===== src/rtl/im_loader.sv =====
`default_nettype none
// ============================================================================
// Module      : im_loader
// Description : Instruction-memory program loader. Receives a byte stream
//               (16-bit big-endian word count, then big-endian 32-bit words)
//               over a valid/ready handshake and writes each assembled word
//               into the instruction memory. Holds the core in reset until a
//               complete image has been written.
// Ports       : CLK, RST          clock / async active-high reset
//               start             single-cycle load request
//               in_valid, in_data byte stream input
//               in_ready          byte accepted this cycle when in_valid=1
//               WE, W_Ins, W_Addr instruction-memory write port
//               cpu_rst           reset to the core
//               done, err         load complete / header rejected
// Revision    : 1.0  initial release
// ============================================================================
module im_loader #(
    parameter int MAX_WORDS = 256
) (
    input  logic        CLK,
    input  logic        RST,
    input  logic        start,
    input  logic        in_valid,
    input  logic [7:0]  in_data,
    output logic        in_ready,
    output logic        WE,
    output logic [31:0] W_Ins,
    output logic [31:0] W_Addr,
    output logic        cpu_rst,
    output logic        done,
    output logic        err
);

    typedef enum logic [2:0] {
        S_IDLE   = 3'd0,
        S_LEN_HI = 3'd1,
        S_LEN_LO = 3'd2,
        S_DATA   = 3'd3,
        S_WRITE  = 3'd4,
        S_DONE   = 3'd5,
        S_ERROR  = 3'd6
    } state_t;

    // 17 bits so that MAX_WORDS=65535 compares cleanly against a 16-bit count
    localparam logic [16:0] c_MAX_WORDS = 17'(MAX_WORDS);

    state_t      r_state;
    logic [15:0] r_count;
    logic [15:0] r_widx;
    logic [1:0]  r_bidx;
    logic [31:0] r_word;
    logic        r_cpu_rst;

    logic        w_xfer;
    logic [15:0] w_len;
    logic [15:0] w_widx_nxt;
    logic        w_start_ok;

    assign w_xfer     = in_valid && in_ready;
    // Complete length as it will be once the low byte is taken in LEN_LO
    assign w_len      = {r_count[15:8], in_data};
    assign w_widx_nxt = r_widx + 16'd1;
    assign w_start_ok = start && ((r_state == S_IDLE) || (r_state == S_DONE) ||
                                  (r_state == S_ERROR));

    always_ff @(posedge CLK or posedge RST) begin
        if (RST) begin
            r_state   <= S_IDLE;
            r_count   <= 16'd0;
            r_widx    <= 16'd0;
            r_bidx    <= 2'd0;
            r_word    <= 32'd0;
            r_cpu_rst <= 1'b1;
        end else begin
            if (w_start_ok) begin
                r_state   <= S_LEN_HI;
                r_cpu_rst <= 1'b1;
            end else begin
                case (r_state)
                    S_LEN_HI: begin
                        if (w_xfer) begin
                            r_count[15:8] <= in_data;
                            r_state       <= S_LEN_LO;
                        end
                    end
                    S_LEN_LO: begin
                        if (w_xfer) begin
                            r_count[7:0] <= in_data;
                            if (w_len == 16'd0) begin
                                r_state   <= S_DONE;
                                r_cpu_rst <= 1'b0;
                            end else if ({1'b0, w_len} > c_MAX_WORDS) begin
                                r_state <= S_ERROR;
                            end else begin
                                r_bidx  <= 2'd0;
                                r_widx  <= 16'd0;
                                r_state <= S_DATA;
                            end
                        end
                    end
                    S_DATA: begin
                        if (w_xfer) begin
                            // Shift in from the bottom: first byte ends up in [31:24]
                            r_word <= {r_word[23:0], in_data};
                            r_bidx <= r_bidx + 2'd1;
                            if (r_bidx == 2'd3) begin
                                r_state <= S_WRITE;
                            end
                        end
                    end
                    S_WRITE: begin
                        r_widx <= w_widx_nxt;
                        if (w_widx_nxt == r_count) begin
                            r_state   <= S_DONE;
                            r_cpu_rst <= 1'b0;
                        end else begin
                            r_state <= S_DATA;
                        end
                    end
                    default: begin
                        r_state <= r_state;
                    end
                endcase
            end
        end
    end

    // All outputs decode registered state only; no in_valid -> in_ready path
    assign in_ready = (r_state == S_LEN_HI) || (r_state == S_LEN_LO) ||
                      (r_state == S_DATA);
    assign WE       = (r_state == S_WRITE);
    assign W_Ins    = r_word;
    assign W_Addr   = {14'd0, r_widx, 2'b00};
    assign cpu_rst  = r_cpu_rst;
    assign done     = (r_state == S_DONE);
    assign err      = (r_state == S_ERROR);

endmodule
`default_nettype wire


===== config.mk =====
export PLATFORM = asap7
export DESIGN_NAME = im_loader
export DESIGN_NICKNAME = d
export VERILOG_FILES = /design/src/rtl/im_loader.sv
export SDC_FILE = /design/constraint.sdc
export NUM_CORES = 1
export LEC_CHECK = 0
export ABC_AREA = 1
export BUFFER_PORTS_ARGS = -buffer_cell BUFx3_ASAP7_75t_R
export CORE_MARGIN = 1
export CORE_UTILIZATION = 52
export CORNER = TC
export DETAILED_ROUTE_END_ITERATION = 10
export GPL_TIMING_DRIVEN = 1
export PLACE_DENSITY = 0.77
export SLEW_MARGIN = 25
export SYNTH_ARGS = -nofsm -noshare
export SYNTH_HDL_FRONTEND = slang
export SYNTH_SLANG_ARGS = --single-unit

===== constraint.sdc =====
# times in ps, capacitances in fF
create_clock -name CLK -period 300 [get_ports CLK]
set_input_delay 30 -clock CLK [delete_from_list [all_inputs] [get_ports CLK]]
set_output_delay 30 -clock CLK [all_outputs]
set_load 0.5 [all_outputs]

* Word level (Yosys, flattened, before mapping)
Index checks and enable logic that the tools add are counted.
Cells by class: bitwise operators 1, reductions and logical operators 19, equality and inequality tests 18, $lt $le $gt $ge 1, add/sub/neg operators 2, mux-type cells 23
Operators with widths (number):
- 16-bit 2-to-1 mux | 3
- 16-bit one-hot mux with 2 select lines | 1
- 3-bit 2-to-1 mux | 8
- 16-bit by 1-bit adder with 16-bit output, second input constant | 1
- 16-bit == test | 1
- 16-bit by 9-bit greater-than comparator with 1-bit output, second input constant | 1
- 16-bit zero test | 1
- 3-bit inequality test, second input constant | 5
- 3-bit one-hot mux with 4 select lines | 1
- 5-bit AND reduction | 2
- 3-bit == test, second input constant | 3
- 3-bit AND reduction | 3
- 2-bit 2-to-1 mux | 4
- 2-bit inequality test, second input constant | 4
- 3-bit by 2-bit == test with 1-bit output, second input constant | 2
- 6-bit AND reduction | 1
- 5-bit nonzero test | 1
- 1-bit logical OR | 4
- 1-bit 2-to-1 mux | 4
- 2-bit one-hot mux with 2 select lines | 1
- 4-bit AND reduction | 1
- 2-bit nonzero test | 2
- 3-bit by 1-bit == test with 1-bit output, second input constant | 1
- 3-bit zero test | 1
- 7 further kinds | 8
Storage, ports and cells: bits of input ports 12, register bits after elaboration 70, word-level logic and storage cells 71, output and inout port bits 69

* Longest topological paths before layout
Gate-level depths: netlist (run 1).
depth in word-level cells 7, depth in mapped cells 13, depth with buffers taken out 12

* Worst setup path after synthesis (run 1)
OpenSTA, ideal clock, no wires.
kind register to register, start register r_widx[0], end register r_cpu_rst (netlist: cpu_rst), library setup time 26.9 ps, path buffers 1, cell stages (with the launch flop) 14, data arrival time 305.5 ps, required time 273.1 ps, clock period less this slack 332.5 ps, path slack -32.5 ps, cells stage by stage DFFASRHQNx1 -> BUFx6f -> NOR2x2 -> NAND2x2 -> NOR2x2 -> INVx1 -> NAND2x1 -> XOR2x2 -> NOR2x1 -> NAND2x1 -> NOR2x1 -> NAND3x1 -> AOI21x1 -> OAI21x1
Between the ends: cells in the longest elaborated chain, start to end 4
RTL lines:
- from (decl) | line 50 | logic [15:0] r_widx;
- from (signal assigned) | line 113 | r_widx <= w_widx_nxt;
- 16-bit by 1-bit adder with 16-bit output | line 63 | assign w_widx_nxt = r_widx + 16'd1;
- 16-bit == test | line 114 | if (w_widx_nxt == r_count) begin
- 3-bit by 1-bit inequality test with 1-bit output (no source line)
- 4-bit AND reduction (no source line)
- to (signal assigned) | line 74 | r_cpu_rst <= 1'b1;
- to (signal assigned) | line 78 | r_cpu_rst <= 1'b1;
- to (signal assigned) | line 116 | r_cpu_rst <= 1'b0;
- to (decl) | line 53 | logic r_cpu_rst;
Every way passes these cells. A chain may end at the register's enable or synchronous reset.

* Worst setup path after layout (run 1)
start register r_widx[1], end register r_state[2]
Between the ends: cells in the longest elaborated chain, start to end 5
RTL lines:
- 16-bit by 1-bit adder with 16-bit output | line 63
- 16-bit == test | line 114
- 3-bit 2-to-1 mux | line 114
- 3-bit one-hot mux with 4 select lines | line 80 | case (r_state)
- 3-bit 2-to-1 mux | line 76 | if (w_start_ok) begin
- to (signal assigned) | line 122 | r_state <= r_state;
- to (decl) | line 48 | state_t r_state;
Every way passes these cells.

==> qor.yml, run 1 <==
dr.pass1.iters: 4
hold_ws_ps: 4.57
synth-main-ff-cell: "DFFASRHQNx1"
num_vias: 4476
postLayoutCoreUtil_pct: 67.3
p_per_area_nw_per_um2: 5650
postSynthCellCount: 478
crit_start: "r_widx[1]$_DFFE_PP0P_"
num_rows: 40
rrSetupSlack_ps: -38
antenna_cells: 0
synth-seq-area-share_pct: 42.8
netlist_area_um2: 62.0
fin_skew_ps: 3.66
yosys_warnings: 1
placed_cell_area_um2: 75.7
setup_violations: 3
cap_violations: 0
critPathMaxStageDelay_ps: 77
fin_nets: 681
htree_num_levels: 3
clk_pin_slew_ps: 25
stdcell_count: 754
wl_per_cell_um: 1.62
critical_path.endpoint_type: "register"
portBuffers: 64
async_flop_share_pct: 100
place_congestion: 0.572
min_period_over_period_pct: 113
timing.final.crit_period_ps: 338
crit_family: "simple AND/OR/NAND/NOR gates"
overflow: 0
drt_wl_total_mm: 1.23
grt_pass1_wl_mm: 2.00
initial_core_util_pct: 52.9
die_x_um: 12.9
synth_area_leaders: "DFFASRHQNx1 (43%), NOR2x1 (11%), AO21x1 (7.3%)"
numCtsBuffers: 9
r2r-start: "r_widx[1]$_DFFE_PP0P_"
area_delta_synth_final_pct: 27.3
power_leakage_uw: 0.0801
synth_top_area_share_pct: 42.8
tightest_slew_ps: 137
hold_violations: 0
die_h_um: 12.9
grt_max_degree: 45
worst_slack_ps: -38.0
required_ps: 345
max_freq_mhz: 2960
fin_area_um2: 78.9
ir_worst_vdd_uv: 4510
avgSynthCellArea_um2: 0.130
critPathLaunchType: "register"
violations: "setup timing"
cp_cell_sequence: "NOR2x2, NAND2x2, NOR2x2, AOI21x1, NOR2x1, XOR2x2, NAND2x1, NOR2x1, AND3x1, NAND2x1, AOI21x1"
dp.cells: 721
clockRootBuffer: "BUFx4"
dpl.hpwl_um: 956
cts_tree: "built"
setup_tns_ps: -111
drc: 0
cts_sinks: 70
synth-seq-cells: 70
slowest_stage: "DFFASRHQNx1"
synth_cell_types: 31
avgViaCountPerCell: 5.94
clk_path_buf_depth: 2
track_usage_pct: 9.23
cts-resized-gates: 0
hp-class: "input port to register"
ios: 81
min-delay-start: "in_data[0]"
worstSetupPathType: "register to register"
first_iter_violations: 130
yosysTopAreaCell: "DFFASRHQNx1"
rsz0062_at_grt: "true"
crit_path_max_fanout: 5
cp_num_buf_inv: 0
cp.arrival_ps: 383
antenna_left: 0
final_max_slew_viol_count: 0
drive_gt1_share_pct: 28.5
design.core.area_um2: 117
max_slew_margin_pct: 57.2
status: "finished, violations left"
first_global_vias: 4299
clock_latency_ps: 63
die_area_um2: 167
[Yosys cell counts (2+ instances only)]
master / count
NOR2x1: 81
INVx1: 77
AND4x1: 2
AND2x2: 14
OR3x1: 3
OA21x2: 2
NAND2x2: 5
NAND3x1: 5
XOR2x2: 10
NOR2x2: 5
BUFx2: 34
AO21x1: 52
OR4x1: 7
NOR3x1: 4
AOI21x1: 12
DFFASRHQNx1: 70
NAND2x1: 38
OAI21x1: 30
AND3x1: 15
[power breakdown]
group / switching [µW] / internal, µW / total (µW)
Clock: 108 / 88.6 / 197
Combinational: 16.0 / 5.44 / 21.5
Sequential: 0 / 227 / 227
[area by class of cell]
type | instances | area [µm²]
Sequential cell | 70 | 26.5
Multi-Input combinational cell | 291 | 29.2
Fill cell | 644 | 38.4
Clock inverter | 5 | 0.496
Tap cell | 80 | 2.33
Inverter | 78 | 3.46
Clock buffer | 11 | 1.30
Timing Repair Buffer | 133 | 11.8
Tie cell | 86 | 3.76
[cells in the final DEF, fill, tap and decap left out, drive strengths merged]
| cell type | synthesis | layout |
|---|---|---|
| NOR3 | 4 | 4 |
| TIEHI | 1 | 70 |
| OA21 | 2 | 2 |
| NAND2 | 43 | 43 |
| NOR2 | 86 | 86 |
| NAND3 | 5 | 5 |
| AO221 | 1 | 1 |
| XOR2 | 11 | 11 |
| TIELO | 1 | 16 |
| AO21 | 52 | 52 |
| XNOR2 | 1 | 1 |
| OR4 | 7 | 7 |
| OR3 | 3 | 3 |
| AND3 | 15 | 15 |
| AND4 | 2 | 2 |
| BUF | 37 | 144 |
| AND5 | 1 | 1 |
| DFFASRHQN | 70 | 70 |
| INV | 78 | 83 |
| OR2 | 1 | 1 |
| OA211 | 1 | 1 |
| AND2 | 14 | 14 |
| AOI21 | 12 | 12 |
| OAI21 | 30 | 30 |
[sequential cells by signal (all words and copies together) (netlist names)]
| signal | cells |
|---|---|
| W_Ins | 32 |
| cpu_rst | 1 |
| r_bidx | 2 |
| r_count | 16 |
| r_state | 3 |
| r_widx | 16 |
[timing repair]
| item | 4_1_cts | 5_1_grt |
|---|---|---|
| hold buffers | 10 | 0 |
| setup buffers | 2 | 5 |
| pin swaps | 0 | 7 |
| hold endpoints to repair | 50 | 0 |
| endpoints found under the setup margin | 3 | 4 |
[stage by stage]
stage	power, µW	setup slack [ps]
after floorplan	250	-28.1
after global placement	253	-34.6
after detailed placement	253	-39.1
after CTS	447	-37.5
after global routing	458	-49.0
final	445	-38.0
[cell families after synthesis]
group                  after synthesis  synth area share (%)
AND/OR/NAND/NOR                    181                  27.8
buffers and inverters              115                  10.1
AO/OA/AOI/OAI                       98                  16.0
flip-flops                          70                  42.8
XOR/XNOR                            12                  3.13
other                                2                 0.141
[worst min-delay path, stage by stage]
cell and delay [ps]:
BUFx2 16, BUFx3 18, AO21x1 20
[routing by layer]
layer	wire length, µm	up-vias	share of wire, %	GRT usage [%]
M3	637	253	52	19.2
M5	41	0	3.3	2.61
M2	441	2400	36	20.7
M6	0	0	0	0
M4	104	59	8.5	2.72
M7	0	-	0	0
M1	-	1764	-	-
[final timing paths]
path / to / depth (start not counted)
max: r_state[2]$_DFFE_PP0P_ / 11
min: W_Ins[0]$_DFFE_PP0P_ / 3
max reg2reg: r_state[2]$_DFFE_PP0P_ / 11
min reg2reg: cpu_rst$_DFFE_PP1P_ / 1
max in group asynchronous: r_bidx[1]$_DFFE_PP0P_ / 4
min in group asynchronous: r_widx[0]$_DFFE_PP0P_ / 3
Note: power is estimated with default switching activity, not from simulation.
==> run 2: changes to the inputs <==
- RECOVER_POWER: default -> 50
==> run 2 against run 1 <==
Compared with the run above:
- critical endpoint unchanged
- flip-flop and latch count stayed put
- register-to-register slack barely moved
- final area shrank 0.54%
- via count grew 0.13%
- fmax is essentially flat
- the run still ends with setup timing unresolved
- clock-buffer cell count did not move
- global-route usage did not move
- clock skew about the same
- final cell count unchanged
- non-clock buffer count is the same
==> qor.yml, run 2 (synthesis results as in run 1) <==
status: "finished, violations left"
violations: "setup timing"
hp-class: "input port to register"
multiInputGateArea_um2: 29.2  # unchanged
first_iter_violations: 143  # +10%
overflow: 0  # unchanged
internal_power_uw: 321  # -0.11%
netSwitchingFraction_pct: 28.0  # +0.080 points
num_vias: 4482  # +0.13%
fin_skew_ps: 3.62  # -0.0339 ps
portBuffers: 64  # unchanged
m3WireLength_um: 646  # +1.4%
die_area_um2: 167  # unchanged
grt_max_degree: 45  # unchanged
die_x_um: 12.9  # unchanged
drt-m2-wl_um: 441  # unchanged
cts-resized-gates: 0  # unchanged
htree_num_levels: 3  # unchanged
drive_gt1_share_pct: 28.3  # -0.15 points
area_delta_synth_final_pct: 26.6
cts_tree: "built"
clockRootBuffer: "BUFx4"
tightest_slew_ps: 253  # +116 ps
avgViaCountPerCell: 5.94  # +0.13%
p_per_area_nw_per_um2: 5680  # +0.53%
num_rows: 40  # unchanged
power_frac_seq_pct: 51.0  # about the same
cap_violations: 0  # unchanged
worstSetupPathType: "register to register"
final_max_slew_viol_count: 0  # unchanged
setup_violations: 3  # unchanged
grt_pass1_wl_mm: 2.00  # unchanged
design.core.area_um2: 117  # unchanged
crit_path_max_fanout: 5  # unchanged
fillers: 658  # +2.2%
ios: 81  # unchanged
largest_reg_flops: 32  # unchanged
first_global_vias: 4299  # unchanged
hold_violations: 0  # unchanged
switchingPower_uw: 125  # +0.28%
dr.pass1.iters: 3  # -1
clk_path_buf_depth: 2  # unchanged
required_ps: 345  # about the same
layout_commonest_cell: "BUFx3"
wl_per_cell_um: 1.63  # +0.33%
layout_common_cells: "BUFx3 (100), NOR2x1 (80), INVx1 (76)"
numCtsBuffers: 9  # unchanged
dr_wl_m4_um: 102  # -1.9%
power_leakage_uw: 0.0786  # -1.9%
antenna_left: 0  # unchanged
cp.arrival_ps: 383  # about the same
stdcell_count: 754  # unchanged
dpl.hpwl_um: 956  # unchanged
place_congestion: 0.572  # unchanged
worst_slack_ps: -37.9  # +0.0810 ps
drc: 0  # unchanged
min_period_over_period_pct: 113  # about the same
dp.cells: 721  # unchanged
critPathLaunchType: "register"
die_h_um: 12.9  # unchanged
ir_worst_vdd_uv: 4520  # about the same
max_freq_mhz: 2960  # about the same
pwr-share-comb_pct: 4.7  # about the same
track_usage_pct: 9.23  # unchanged
rsz0062_at_grt: "true"
hold_ws_ps: 4.57  # -0.00154 ps
cts_sinks: 70  # unchanged
fin_nets: 681  # unchanged
max_slew_margin_pct: 20.9  # -36 points
critical_path.endpoint_type: "register"
seqCellArea_um2: 26.5  # unchanged
clk_pin_slew_ps: 25  # about the same
antenna_cells: 0  # unchanged
setup_tns_ps: -111  # +0.105 ps
clock_latency_ps: 63  # about the same
drt_wl_total_mm: 1.23  # +0.33%
timing.final.crit_period_ps: 338  # -0.0810 ps
pwr-share-clk_pct: 44.3  # about the same
initial_core_util_pct: 52.9  # unchanged
==> run 2: changes by cell type in the layout (fill, tap and decap cells not counted) <==
cell and delta:
BUFx10 -1, BUFx2 +20, INVx2 -1, BUFx3 -19, INVx1 +1
==> run 2: final timing paths <==
check	from	end	slack (ps)	depth (start not counted)
worst min-delay path	in_data[0]	W_Ins[0]$_DFFE_PP0P_	5	3
worst max-delay path	r_widx[1]$_DFFE_PP0P_	r_state[2]$_DFFE_PP0P_	-38	11
worst max register to register	r_widx[1]$_DFFE_PP0P_	r_state[2]$_DFFE_PP0P_	-38	11
min in group asynchronous	RST	r_widx[0]$_DFFE_PP0P_	42	3
worst min register to register	cpu_rst$_DFFE_PP1P_	cpu_rst$_DFFE_PP1P_	57	1
max in group asynchronous	RST	r_bidx[1]$_DFFE_PP0P_	86	4
==> run 2: worst max-delay path: stages (launching register included) <==
cell,delay [ps]
DFFASRHQNx1,77
NOR2x2,28
NAND2x2,31
NOR2x2,29
AOI21x1,18
NOR2x1,17
XOR2x2,36
NAND2x1,9
NOR2x1,18
AND3x1,30
NAND2x1,11
AOI21x1,13
==> run 2: through the flow <==
stage | total power (µW) | cell area, µm² | setup slack [ps] | utilization, %
after global placement | 253 | 75.7 | -34.6 | 64.6
after floorplan | 250 | 65.9 | -28.1 | -
after CTS | 447 | 78.4 | -37.5 | 66.9
after detailed placement | 253 | 75.7 | -39.1 | 64.6
final | 445 | 78.4 | -37.9 | 66.9
after global routing | 457 | 78.4 | -49.0 | 66.9
==> run 2: cell type report <==
class	instances	area share, %
Tie cell	86	4.80
Tap cell	80	2.97
Multi-Input combinational cell	291	37.2
Timing Repair Buffer	133	14.5
Clock buffer	11	1.65
Inverter	78	4.39
Sequential cell	70	33.8
Clock inverter	5	0.632
==> run 2: layer usage <==
metal	part of all wire, %	vias up	global-route usage, %
M7	0	-	0
M1	-	1764	-
M4	8.3	59	2.72
M5	3.1	0	2.61
M2	36	2404	20.7
M6	0	0	0
M3	53	255	19.2
==> run 2: power by group through the flow <==
stage	clock, µW	combinational [µW]	sequential [µW]
floorplan	0	14.9	235
global placement	0	18.9	234
detailed placement	0	18.9	234
CTS	199	21.1	227
global route	207	22.5	227
finish	197	20.8	227
==> run 2: repair_timing <==
item | CTS | global route
gates cloned | 0 | 0
hold buffers | 10 | 0
setup buffers | 2 | 5
endpoints found under the setup margin | 3 | 4
pin swaps | 0 | 7
hold endpoints to repair | 50 | 0
==> run 3: changes to the inputs <==
- HOLD_SLACK_MARGIN: default -> 8.0
- PLACE_DENSITY: 0.77 -> 0.78
==> run 3 against run 2 <==
Compared with the run above:
- critical path type unchanged
- sequential share of layout area down 0.55 points
- sequential power about the same
- worst setup slack better by 4.4 ps
- clock-buffer cell count up 2
- fmax up 1.3%
- largest cell class unchanged
- utilization up 1.1 points
- worst hold slack better by 11 ps
- final area up 1.7%
- largest power group unchanged
- die area unchanged
- critical path depth up 2
- the flow still finishes with violations (setup timing)
==> qor.yml, run 3 (synthesis results as in run 1) <==
power_frac_seq_pct: 49.8  # -1.2 points
p_per_area_nw_per_um2: 5720  # +0.78%
critical_path.endpoint_type: "register"
area_delta_synth_final_pct: 28.7
fin_nets: 696  # +2.2%
required_ps: 345  # about the same
worst_slack_ps: -33.6  # +4.36 ps
htree_num_levels: 3  # unchanged
placed_cell_area_um2: 76.2  # +0.62%
grt_max_degree: 35  # -22%
switchingPower_uw: 121  # -3.3%
worstSetupPathType: "register to register"
p_total_uw: 456  # +2.5%
initial_core_util_pct: 52.9  # unchanged
ios: 81  # unchanged
internal_power_uw: 336  # +4.7%
wl_per_cell_um: 1.64  # +0.60%
design.core.area_um2: 117  # unchanged
dr.pass1.iters: 4  # +1
pwr-share-comb_pct: 5.3  # +0.6 points
place_congestion: 0.572  # about the same
clockRootBuffer: "BUFx4"
ir_worst_vdd_uv: 4760  # +5.3%
setup_violations: 3  # unchanged
clk_pin_slew_ps: 24  # about the same
antenna_cells: 0  # unchanged
crit_path_max_fanout: 4  # -1
cp.arrival_ps: 378  # -5 ps
hold_depth: 4  # +1
first_iter_violations: 94  # -34%
layout_commonest_cell: "BUFx3"
max_slew_margin_pct: 25.4  # +4.5 points
overflow: 0  # unchanged
hp-class: "input port to register"
first_global_vias: 4423  # +2.9%
clk_path_buf_depth: 2  # unchanged
dpl.hpwl_um: 962  # +0.68%
hold_ws_ps: 16.0  # +11.4 ps
fillers: 652  # -0.91%
drive_gt1_share_pct: 30.0  # +1.7 points
num_rows: 40  # unchanged
num_vias: 4635  # +3.4%
portBuffers: 64  # unchanged
grt_pass1_wl_mm: 2.02  # +1.1%
status: "finished, violations left"
numCtsBuffers: 9  # unchanged
die_area_um2: 167  # unchanged
setup_tns_ps: -96.3  # +14.3 ps
hold_violations: 0  # unchanged
power_leakage_uw: 0.0802  # +2.1%
cts_sinks: 70  # unchanged
netSwitchingFraction_pct: 26.4  # -1.6 points
fin_skew_ps: 4.17  # +0.547 ps
largest_reg_flops: 32  # unchanged
fin_area_um2: 79.7  # +1.7%
max_freq_mhz: 3000  # +1.3%
final_max_slew_viol_count: 0  # unchanged
rsz0062_at_grt: "true"
timing.final.crit_period_ps: 334  # -4.36 ps
violations: "setup timing"
drc: 0  # unchanged
tightest_slew_ps: 239  # -14.4 ps
min_period_over_period_pct: 111  # -1.5 points
cap_violations: 0  # unchanged
cts_tree: "built"
die_x_um: 12.9  # unchanged
die_h_um: 12.9  # unchanged
drt_wl_total_mm: 1.26  # +2.6%
track_usage_pct: 9.41  # +0.17 points
worstRegToRegCells: 13  # +2
antenna_left: 0  # unchanged
avgViaCountPerCell: 6.03  # +1.4%
pwr-share-clk_pct: 44.9  # +0.6 points
clock_latency_ps: 63  # about the same
layout_common_cells: "BUFx3 (95), NOR2x1 (80), INVx1 (76)"
critPathLaunchType: "register"
==> run 3: cell types whose count changed in the layout (fill, tap and decap cells not counted) <==
cell / before / now
BUFx2: 30 / 49
BUFx3: 100 / 95
BUFx6f: 3 / 5
INVx4: 2 / 0
BUFx10: 1 / 2
INVx3: 0 / 1
INVx5: 2 / 1
NAND2x1: 38 / 37
NAND2x2: 5 / 6
==> run 3: cell type report <==
class	count	area [µm²]	area share, %
clock inverter	3	0.292	0.366
inverter	78	3.44	4.32
sequential	70	26.5	33.3
timing repair buffer	148	12.5	15.7
multi-input combinational	291	29.3	36.7
tie	86	3.76	4.72
tap	80	2.33	2.93
clock buffer	13	1.57	1.97
==> run 3: per-stage QoR <==
stage	util, %	instances	worst slack [ps]
global route	68.0	769	-42.9
global placement	65.0	727	-37.9
CTS	67.9	763	-37.1
floorplan	-	562	-28.1
detailed placement	65.0	727	-41.3
finish	68.0	769	-33.6
==> run 3: final timing paths <==
path	startpoint	end	slack [ps]
worst max-delay path	r_widx[5]$_DFFE_PP0P_	r_state[2]$_DFFE_PP0P_	-34
worst min-delay path	in_data[4]	r_count[4]$_DFFE_PP0P_	16
worst max register to register	r_widx[5]$_DFFE_PP0P_	r_state[2]$_DFFE_PP0P_	-34
worst min register to register	cpu_rst$_DFFE_PP1P_	cpu_rst$_DFFE_PP1P_	58
max in group asynchronous	RST	W_Ins[9]$_DFFE_PP0P_	106
min in group asynchronous	RST	W_Ins[22]$_DFFE_PP0P_	54
==> run 3: power by group through the flow <==
stage          combinational, µW  sequential (µW)  clock [µW]
6_report                    24.1              227         205
5_1_grt                     26.0              227         216
4_1_cts                     23.7              227         206
3_5_place_dp                19.3              234           0
3_3_place_gp                19.0              234           0
2_1_floorplan               14.9              235           0
==> run 3: per-layer routing <==
layer	GRT usage (%)	routed length [µm]	vias to the layer above	part of all wire, %
M2	20.5	445	2506	35
M5	3.25	49	0	3.9
M1	-	-	1794	-
M7	0	0	-	0
M3	19.8	648	270	51
M4	2.48	117	65	9.3
M6	0	0	0	0
==> run 3: timing repair <==
action                                  4_1_cts  5_1_grt
endpoints found under the hold margin        48        1
hold buffers                                 19        1
resized for setup                             0        1
pin swaps                                     5        5
endpoints found under the setup margin        3        4
setup buffers                                 1        5
gates cloned                                  0        0
==> run 3: critical path, stage by stage (launching register included) <==
cell	delay [ps]
DFFASRHQNx1	77
NOR2x1	25
NAND2x1	27
BUFx3	23
OAI21x1	11
BUFx3	21
NAND3x1	17
NAND2x1	15
NOR2x1	16
NAND2x1	12
NOR2x1	16
AND3x1	28
NAND2x1	10
AOI21x1	13
